[src/rtl/mod256_up_counter_ctrl.sv]
// Two-state (IDLE/RUN) controller around an 8-bit mod-256 up counter with
// preset load, terminal-count detection and registered done/wrap pulses.
module mod256_up_counter_ctrl #(
   parameter bit AUTO_RESTART = 1'b0
) (
   input  logic       clk,
   input  logic       reset,
   input  logic       start,
   input  logic       stop,
   input  logic       load,
   input  logic [7:0] load_value,
   input  logic [7:0] limit,
   output logic [7:0] counter_output,
   output logic       busy,
   output logic       done,
   output logic       wrap
);

   typedef enum logic {IDLE = 1'b0, RUN = 1'b1} state_t;

   state_t     r_state;
   state_t     w_state_nxt;
   logic [7:0] r_cnt;
   logic [7:0] w_cnt_nxt;
   logic       r_done;
   logic       w_done_nxt;
   logic       r_wrap;
   logic       w_wrap_nxt;

   always_ff @(posedge clk or posedge reset) begin
      if (reset) begin
         r_state <= IDLE;
         r_cnt   <= 8'h00;
         r_done  <= 1'b0;
         r_wrap  <= 1'b0;
      end else begin
         r_state <= w_state_nxt;
         r_cnt   <= w_cnt_nxt;
         r_done  <= w_done_nxt;
         r_wrap  <= w_wrap_nxt;
      end
   end

   always_comb begin
      w_state_nxt = r_state;
      w_cnt_nxt   = r_cnt;
      w_done_nxt  = 1'b0;
      w_wrap_nxt  = 1'b0;
      if (r_state == IDLE) begin
         // load outranks start; start+stop together is treated as no request
         if (load) begin
            w_cnt_nxt = load_value;
         end else if (start && !stop) begin
            w_state_nxt = RUN;
         end
      end else begin
         if (stop) begin
            w_state_nxt = IDLE;
         end else if (r_cnt == limit) begin
            w_done_nxt = 1'b1;
            if (AUTO_RESTART) begin
               w_cnt_nxt = 8'h00;
            end else begin
               w_state_nxt = IDLE;
            end
         end else begin
            w_cnt_nxt  = r_cnt + 8'd1;
            w_wrap_nxt = (r_cnt == 8'hFF);
         end
      end
   end

   assign counter_output = r_cnt;
   assign busy           = (r_state == RUN);
   assign done           = r_done;
   assign wrap           = r_wrap;

endmodule

[config.mk]
export PLATFORM = asap7
export DESIGN_NAME = mod256_up_counter_ctrl
export DESIGN_NICKNAME = d
export VERILOG_FILES = /design/src/rtl/mod256_up_counter_ctrl.sv
export SDC_FILE = /design/constraint.sdc
export NUM_CORES = 1
export LEC_CHECK = 0
export BUFFER_PORTS_ARGS = -buffer_cell BUFx2_ASAP7_75t_R
export CAP_MARGIN = 20
export CORE_MARGIN = 0.75
export CORE_UTILIZATION = 45
export CORNER = TC
export DETAILED_ROUTE_END_ITERATION = 10
export HOLD_SLACK_MARGIN = 2.0
export PLACE_DENSITY = 0.87
export SETUP_SLACK_MARGIN = 20.0
export SYNTH_ARGS = -nofsm -noshare
export SYNTH_HDL_FRONTEND = slang
export SYNTH_SLANG_ARGS = --single-unit
[constraint.sdc]
# times in ps, capacitances in fF
create_clock -name clk -period 272 [get_ports clk]
set_clock_uncertainty 15 [all_clocks]
set_input_delay 54.4 -clock clk [delete_from_list [all_inputs] [get_ports clk]]
set_output_delay 54.4 -clock clk [all_outputs]
set_load 5 [all_outputs]
==> reports/qor.json, run 1 <==
{
  "fmaxAchievable_mhz": 3658,
  "std_cell_rows": 18,
  "hold_path_class": "input port to async pin",
  "detailroute.via_count": 1201,
  "numPortBuffers": 31,
  "clock-sinks": 11,
  "synth_sequential_area_ratio_pct": 35.09,
  "number_of_non_filler_instances_in_the_completed_layout": 193,
  "cp_cell_sequence": "OR4x1, OR3x1, OR5x1, OA211x2",
  "track_usage_pct": 8.959,
  "synthMostInstantiatedCell": "INVx1",
  "synth-warning-count": 1,
  "dieHeight_um": 6.638,
  "final_util_pct": 72.16,
  "most_frequently_used_flop_master_after_synthesis": "DFFASRHQNx1",
  "whs_ps": 15.37,
  "remaining_drc_errors": 0,
  "vdd.ir_drop.worst_mv": 4.797,
  "place.detailed.hpwl_um": 236.2,
  "grt_max_degree": 12,
  "worst_setup_hold_path_clk_slew_ps": 22,
  "first_iter_violations": 14,
  "worst_slack_ps": -1.399,
  "multi_input_logic_area_um2": 6.634,
  "worst_ep_arrival_time_ps": 295,
  "post_route_cells_drive_above_1_share_pct": 54.14,
  "maxSlewViolCount": 0,
  "synthDominantCellAreaShare_pct": 35.09,
  "wire_length_of_the_first_global_routing_pass_um": 483,
  "via_to_cell_ratio": 6.223,
  "timing.setup.critical_path_class": "register to register",
  "tightest_slew_ps": 97.45,
  "drt_first_pass_iters": 4,
  "max-cap-violations": 0,
  "clk_latency_ps": 41,
  "clockRootBuffer": "BUFx2",
  "final.min_clock_period_ps": 273.4,
  "routed-wl-m4_um": 43,
  "ys_async_sr_fraction_pct": 100.0,
  "overflow": 0,
  "timing.max_slew.rel_slack_pct": 69.55,
  "run_status": "finished, violations left",
  "critical_path_top_delay_cell": "DFFASRHQNx1",
  "setup_repair_after_global_routing_missed_its_margin": "yes",
  "wl_m3_um": 164,
  "violated_checks": "negative setup slack",
  "setup.worst_path.end_class": "register",
  "die_area_um2": 44.06,
  "fill_cells": 132,
  "areaGrowthSynthToFinish_pct": 51.41,
  "initial_core_util_pct": 47.66,
  "min_period_over_period_pct": 100.5,
  "cts-htree-levels": 1,
  "antenna-diode-count": 0,
  "ant_nets": 0,
  "cts_tree": "done",
  "synth.ff_latch_count": 11,
  "synth_largest_area_cell": "DFFASRHQNx1",
  "pwr_per_cell_area_nw_per_um2": 10650,
  "finalHoldViolCount": 0,
  "timing.setup.tns_ps": -4.727,
  "design_power_total_uw": 191.6,
  "synthesis.area_um2": 11.88,
  "wirelength_um": 316,
  "ys_top_cells_by_area": "DFFASRHQNx1 (35%), XNOR2x2 (11%), INVx1 (6.6%), AO221x1 (6.1%), AO32x1 (4.9%)",
  "syn-mean-instance-area_um2": 0.1306,
  "finalNetCount": 179,
  "tritoncts.num_buffers": 3,
  "routedWlPerCell_um": 1.637,
  "slowest_delay_ps": 71,
  "setup-violations-final": 5,
  "critical_path.startpoint_type": "register",
  "area.sequential_um2": 4.170,
  "synth.cells.most_frequent": "INVx1 (18), DFFASRHQNx1 (11), XNOR2x2 (8)",
  "floorplan.core_area_um2": 24.93,
  "via_count_of_the_first_global_routing_pass": 1161,
  "weighted_congestion_at_the_end_of_routability_driven_global_placement": 0.5059,
  "cellLeakagePower_nw": 13.73,
  "io_pins": 32,
  "dp_cells": 178,
  "synthCells": 91,
  "cp_data_required_time_ps": 294,
  "synth.distinct_cells": 23,
  "crit_path_max_fanout": 3,
  "die_width_um": 6.638,
  "cts_buffer_depth": 2,
  "drt-m2-wl_um": 91
}
power breakdown:
group	internal (mW)	switching (mW)
logic	0.0554	0.0512
registers	0.0465	0.00643
clock network	0.0149	0.0172
total	0.117	0.0748
state kept, by name, summed over array words and instances, names as in the netlist:
register and count:
busy 1, wrap 1, counter_output 8, done 1
routing by layer:
metal  global-route usage, %  up-vias  share of wire [%]
M6                         0        0                  0
M4                     2.964       27                 14
M5                     4.508        0                5.1
M3                     19.00      117                 52
M7                         0        -                  0
M1                         -      442                  -
M2                     17.39      615                 29
cell type report:
type                       instances  share of cell area [%]
tap                               36                   5.835
tie                               11                   2.674
multi-input combinational         58                   36.87
sequential                        11                   23.18
inverter                          18                   4.781
timing repair buffer              55                   25.04
clock buffer                       4                   1.621
what timing repair did:
action	CTS	global route
setup endpoints to repair	14	17
hold buffers	0	0
pin swaps	11	2
setup buffers	6	5
resized for setup	4	9
layout by cell type (no fill, tap or decap):
cell,instances
AOI22x1,1
OR4x1,5
BUFx2,29
DFFASRHQNx1,11
AO221x1,5
AND4x1,3
BUFx6f,1
NOR2x1,5
XNOR2x2,8
AOI21x1,1
BUFx3,29
AND2x2,5
OA22x2,1
INVx1,13
OR3x1,5
AO22x1,1
NAND2x1,1
AND3x1,2
TIEHIx1,11
NOR2x2,1
AND2x4,1
AO32x1,5
OA211x2,2
OR2x2,3
AO21x1,1
INVx2,5
OR5x1,2
stage by stage:
step	worst slack (ps)	instance area [um^2]
after floorplan	-7.870	12.38
after global placement	0.4355	16.46
after detailed placement	-2.999	16.46
after CTS	0.4369	17.38
after global routing	-7.890	17.99
final	-1.399	17.99
worst max-delay path: cells and delay by family (launching register included):
kind / cells / cell delay (ps)
AOI/OAI and AO/OA: 1 / 42
and+or+nand+nor: 3 / 140
DFF: 1 / 71
kinds of logic after synthesis:
kind of cell    count (synthesis)  synth area share, %
compound gates                 17                18.28
xor+xnor                        8                10.80
buf+inv                        21                9.693
flops                          11                35.09
other cells                     1               0.3681
simple gates                   33                25.77
final timing paths:
path	start	cells past startpoint	endpoint	slack (ps)
worst max-delay path	counter_output[1]$_DFFE_PP0P_	4	counter_output[6]$_DFFE_PP0P_	-1
worst min-delay path	reset	2	wrap$_DFF_PP0_	15
worst max register to register	counter_output[1]$_DFFE_PP0P_	4	counter_output[6]$_DFFE_PP0P_	-1
worst min register to register	counter_output[7]$_DFFE_PP0P_	2	wrap$_DFF_PP0_	63
max in group asynchronous	reset	2	busy$_DFF_PP0_	204
min in group clk	start	2	busy$_DFF_PP0_	20
Power figures use the tool's default switching activity.
==> run 2, diff against run 1 <==
--- a/config.mk
+++ b/config.mk
@@ -5,12 +5,12 @@
 export SDC_FILE = /design/constraint.sdc
 export NUM_CORES = 1
 export LEC_CHECK = 0
-export BUFFER_PORTS_ARGS = -buffer_cell BUFx2_ASAP7_75t_R
 export CAP_MARGIN = 20
 export CORE_MARGIN = 0.75
-export CORE_UTILIZATION = 45
+export CORE_UTILIZATION = 55
 export CORNER = TC
 export DETAILED_ROUTE_END_ITERATION = 10
+export DONT_BUFFER_PORTS = 1
 export HOLD_SLACK_MARGIN = 2.0
 export PLACE_DENSITY = 0.87
 export SETUP_SLACK_MARGIN = 20.0
==> reports/qor.json, run 2 (same netlist as run 1, synthesis figures left out) <==
{
  "die_area_um2": 37.80,
  "dp_cells": 147,
  "min_period_over_period_pct": 101.7,
  "fmaxAchievable_mhz": 3615,
  "cp_cell_sequence": "XNOR2x2, OR4x1, NOR2x2, OR5x1, BUFx3, NOR2x1",
  "place.detailed.hpwl_um": 210.7,
  "routedWlPerCell_um": 1.756,
  "slowest_delay_ps": 71,
  "tightest_slew_ps": 99.42,
  "setup_repair_after_global_routing_missed_its_margin": "yes",
  "final.min_clock_period_ps": 276.6,
  "timing.max_slew.rel_slack_pct": 68.93,
  "worst_slack_ps": -4.635,
  "place_ws_ps": -7.466,
  "design_power_total_uw": 178.5,
  "layout.cells.most_common": "BUFx3",
  "drt_first_pass_iters": 4,
  "clk_latency_ps": 41,
  "via_to_cell_ratio": 6.388,
  "min_delay_path_depth": 1,
  "cts-htree-levels": 1,
  "io_pins": 32,
  "max-cap-violations": 0,
  "antenna-diode-count": 0,
  "overflow": 0,
  "numPortBuffers": 0,
  "critical_path_top_delay_cell": "DFFASRHQNx1",
  "setup-violations-final": 7,
  "finalNetCount": 150,
  "remaining_drc_errors": 0,
  "cp_data_required_time_ps": 281,
  "clockRootBuffer": "BUFx2",
  "dieHeight_um": 6.148,
  "top_library_cells_by_usage_in_the_layout_fill_and_taps_aside": "BUFx3 (23), INVx1 (15), DFFASRHQNx1 (11), TIEHIx1 (11), XNOR2x2 (8)",
  "maxSlewViolCount": 0,
  "post_route_cells_drive_above_1_share_pct": 42.19,
  "initial_core_util_pct": 59.93,
  "critical_path.startpoint_type": "register",
  "wirelength_um": 281,
  "hold_path_class": "input port to register",
  "ant_nets": 0,
  "worstRegToRegCells": 6,
  "vdd.ir_drop.worst_mv": 4.860,
  "wire_length_of_the_first_global_routing_pass_um": 453,
  "cts_buffer_depth": 2,
  "die_width_um": 6.148,
  "setup.worst_path.end_class": "register",
  "crit_path_max_fanout": 7,
  "worst_ep_arrival_time_ps": 286,
  "via_count_of_the_first_global_routing_pass": 982,
  "run_status": "finished, violations left",
  "worst_setup_hold_path_clk_slew_ps": 22,
  "track_usage_pct": 10.21,
  "std_cell_rows": 16,
  "grt_max_degree": 12,
  "floorplan.core_area_um2": 19.83,
  "areaGrowthSynthToFinish_pct": 32.02,
  "tritoncts.num_buffers": 3,
  "cts_tree": "done",
  "finalHoldViolCount": 0,
  "weighted_congestion_at_the_end_of_routability_driven_global_placement": 0.4989,
  "largest_register_ffs": 8,
  "timing.setup.critical_path_class": "register to register",
  "pwr_per_cell_area_nw_per_um2": 11380,
  "violated_checks": "negative setup slack",
  "number_of_non_filler_instances_in_the_completed_layout": 160,
  "first_iter_violations": 22,
  "whs_ps": 4.411,
  "detailroute.via_count": 1022,
  "cellLeakagePower_nw": 11.31,
  "clock-sinks": 11
}
[run 2: stage by stage]
| stage | util [%] | area (um^2) | TNS, ps |
|---|---|---|---|
| after floorplan | - | 12.38 | -10.26 |
| after global placement | 72.79 | 14.43 | -0.7179 |
| after detailed placement | 72.79 | 14.43 | -30.32 |
| after CTS | 78.97 | 15.66 | -4.252 |
| after global routing | 79.12 | 15.69 | -57.99 |
| final | 79.12 | 15.69 | -12.86 |
[run 2: path summary, 6_finish.rpt]
check,slack [ps],endpoint,from
max,-5,wrap$_DFF_PP0_,counter_output[2]$_DFFE_PP0P_
min,4,busy$_DFF_PP0_,start
max reg2reg,-5,wrap$_DFF_PP0_,counter_output[2]$_DFFE_PP0P_
min reg2reg,66,wrap$_DFF_PP0_,counter_output[7]$_DFFE_PP0P_
max in group asynchronous,202,counter_output[4]$_DFFE_PP0P_,reset
min in group asynchronous,17,wrap$_DFF_PP0_,reset
[run 2: power by group]
group          internal [mW]  total [mW]  switching [mW]
Clock                 0.0149      0.0316          0.0167
Sequential            0.0465      0.0532         0.00669
Combinational         0.0470      0.0937          0.0467
Total                  0.108       0.179          0.0701
[run 2: area by class of cell]
class                      instances  area [um^2]
fill                              98        4.141
sequential                        11        4.170
multi-input combinational         58        6.576
timing repair buffer              26        2.377
tap                               32       0.9331
inverter                          18       0.8602
tie                               11       0.4811
clock buffer                       4       0.2916
[run 2: worst max-delay path: cells and delay by family (launching register included)]
kind          cells  cell delay [ps]
xor+xnor          1               35
buf+inv           1               24
flops             1               71
simple gates      4              113
[run 2: timing repair]
action / in CTS / in global routing
hold buffers: 1 / 0
setup buffers: 8 / 0
resized for setup: 7 / 2
pin swaps: 12 / 3
hold endpoints to repair: 11 / 0
setup endpoints to repair: 12 / 12
[run 2: layer usage]
metal / routed length, um / share of wire, % / global-route usage, % / vias to the layer above
M1: - / - / - / 384
M2: 84 / 30 / 21.09 / 526
M3: 138 / 49 / 20.29 / 96
M4: 44 / 16 / 5.244 / 16
M5: 14 / 5.0 / 3.594 / 0
M6: 0 / 0 / 0 / 0
M7: 0 / 0 / 0 / -
==> run 3, diff against run 2 <==
--- a/config.mk
+++ b/config.mk
@@ -9,10 +9,11 @@
 export CORE_MARGIN = 0.75
 export CORE_UTILIZATION = 55
 export CORNER = TC
+export CTS_CLUSTER_DIAMETER = 10
 export DETAILED_ROUTE_END_ITERATION = 10
 export DONT_BUFFER_PORTS = 1
 export HOLD_SLACK_MARGIN = 2.0
-export PLACE_DENSITY = 0.87
+export PLACE_DENSITY = 0.81
 export SETUP_SLACK_MARGIN = 20.0
 export SYNTH_ARGS = -nofsm -noshare
 export SYNTH_HDL_FRONTEND = slang
==> reports/qor.json, run 3 (same netlist as run 1, synthesis figures left out) <==
{
  "run_status": "finished, violations left",
  "violated_checks": "negative setup slack",
  "final.min_clock_period_ps": 278.5,
  "die_width_um": 6.148,
  "fmaxAchievable_mhz": 3591,
  "weighted_congestion_at_the_end_of_routability_driven_global_placement": 0.5309,
  "timing.max_slew.rel_slack_pct": 69.67,
  "crit_path_max_fanout": 6,
  "max-cap-violations": 0,
  "clockRootBuffer": "BUFx2",
  "largest_register_ffs": 8,
  "numPortBuffers": 0,
  "std_cell_rows": 16,
  "pwr_per_cell_area_nw_per_um2": 11390,
  "dieHeight_um": 6.148,
  "overflow": 0,
  "maxSlewViolCount": 0,
  "post-route-cell-area_um2": 15.94,
  "whs_ps": 3.009,
  "wl_m3_um": 126,
  "cts-htree-levels": 1,
  "top_library_cells_by_usage_in_the_layout_fill_and_taps_aside": "BUFx3 (24), INVx1 (14), DFFASRHQNx1 (11), TIEHIx1 (11), XNOR2x2 (8)",
  "worst_slack_ps": -6.510,
  "min_period_over_period_pct": 102.4,
  "finalHoldViolCount": 0,
  "track_usage_pct": 9.550,
  "remaining_drc_errors": 0,
  "drt_first_pass_iters": 2,
  "routedWlPerCell_um": 1.722,
  "timing.setup.critical_path_class": "register to register",
  "die_area_um2": 37.80,
  "worst_setup_hold_path_clk_slew_ps": 22,
  "wire_length_of_the_first_global_routing_pass_um": 428,
  "cts_tree": "done",
  "slack_of_the_worst_reg_to_reg_path_ps": -7,
  "wirelength_um": 279,
  "drt-m2-wl_um": 90,
  "finalNetCount": 152,
  "cp_data_required_time_ps": 292,
  "place.detailed.hpwl_um": 209.1,
  "critical_path.startpoint_type": "register",
  "cellLeakagePower_nw": 11.75,
  "clk_latency_ps": 41,
  "topRoutingLayerUsed": "M5",
  "io_pins": 32,
  "tritoncts.num_buffers": 3,
  "clock-sinks": 11,
  "routed-wl-m4_um": 44,
  "tightest_slew_ps": 97.07,
  "first_iter_violations": 13,
  "hold_path_class": "input port to register",
  "cts_buffer_depth": 2,
  "via_count_of_the_first_global_routing_pass": 972,
  "initial_core_util_pct": 59.93,
  "detailroute.via_count": 1103,
  "floorplan.core_area_um2": 19.83,
  "ant_nets": 0,
  "worst_ep_arrival_time_ps": 299,
  "antenna-diode-count": 0,
  "setup.worst_path.end_class": "register",
  "post_route_cells_drive_above_1_share_pct": 43.85,
  "setup_repair_after_global_routing_missed_its_margin": "yes",
  "setup-violations-final": 7,
  "areaGrowthSynthToFinish_pct": 34.11,
  "grt_max_degree": 12,
  "place_ws_ps": -4.896,
  "vdd.ir_drop.worst_mv": 4.314,
  "dpl_cell_area_um2": 14.43,
  "layout.cells.most_common": "BUFx3",
  "via_to_cell_ratio": 6.809
}
[run 3: critical path, stage by stage (launching register included)]
cell and delay (ps):
DFFASRHQNx1 70, XNOR2x2 40, OR4x1 48, OR2x2 36
AO21x1 29, AO32x1 33
[run 3: layout make-up]
| cell class | count | area [um^2] |
|---|---|---|
| multi-input combinational | 58 | 6.576 |
| sequential | 11 | 4.170 |
| fill | 88 | 3.893 |
| timing repair buffer | 28 | 2.610 |
| tap | 32 | 0.9331 |
| inverter | 18 | 0.8748 |
| tie | 11 | 0.4811 |
| clock buffer | 4 | 0.2916 |
[run 3: final timing paths]
path / from / endpoint / cells past startpoint
max: counter_output[3]$_DFFE_PP0P_ / counter_output[7]$_DFFE_PP0P_ / 5
min: start / busy$_DFF_PP0_ / 1
max reg2reg: counter_output[3]$_DFFE_PP0P_ / counter_output[7]$_DFFE_PP0P_ / 5
min reg2reg: counter_output[7]$_DFFE_PP0P_ / wrap$_DFF_PP0_ / 2
max in group asynchronous: reset / wrap$_DFF_PP0_ / 2
min in group asynchronous: reset / counter_output[5]$_DFFE_PP0P_ / 2
[run 3: metrics by stage]
step                power, mW  TNS (ps)  utilization [%]  instances
finish                 0.1815    -33.22            80.37        162
global placement       0.1357    -4.076            72.79        147
CTS                    0.1776    -8.944            78.38        158
floorplan              0.1203    -10.26                -        101
global route           0.1866    -64.69            80.37        162
detailed placement     0.1370    -22.01            72.79        147
[run 3: repair_timing]
| item | in CTS | in global routing |
|---|---|---|
| pin swaps | 7 | 4 |
| hold endpoints to repair | 11 | 0 |
| endpoints found under the setup margin | 13 | 15 |
| gates resized for setup | 7 | 3 |
| setup buffers | 6 | 4 |
| hold buffers | 1 | 0 |
[run 3: where the power goes]
part	total [mW]	internal, mW	switching, mW
registers	0.0534	0.0465	0.00692
logic	0.0965	0.0487	0.0477
clock network	0.0316	0.0149	0.0167
total	0.181	0.110	0.0713
[run 3: layer usage]
metal  vias to the layer above  track usage, %
M7                           -               0
M6                           0               0
M5                           0           4.337
M4                          24           3.099
M3                         131           18.30
M2                         560           21.33
M1                         388               -
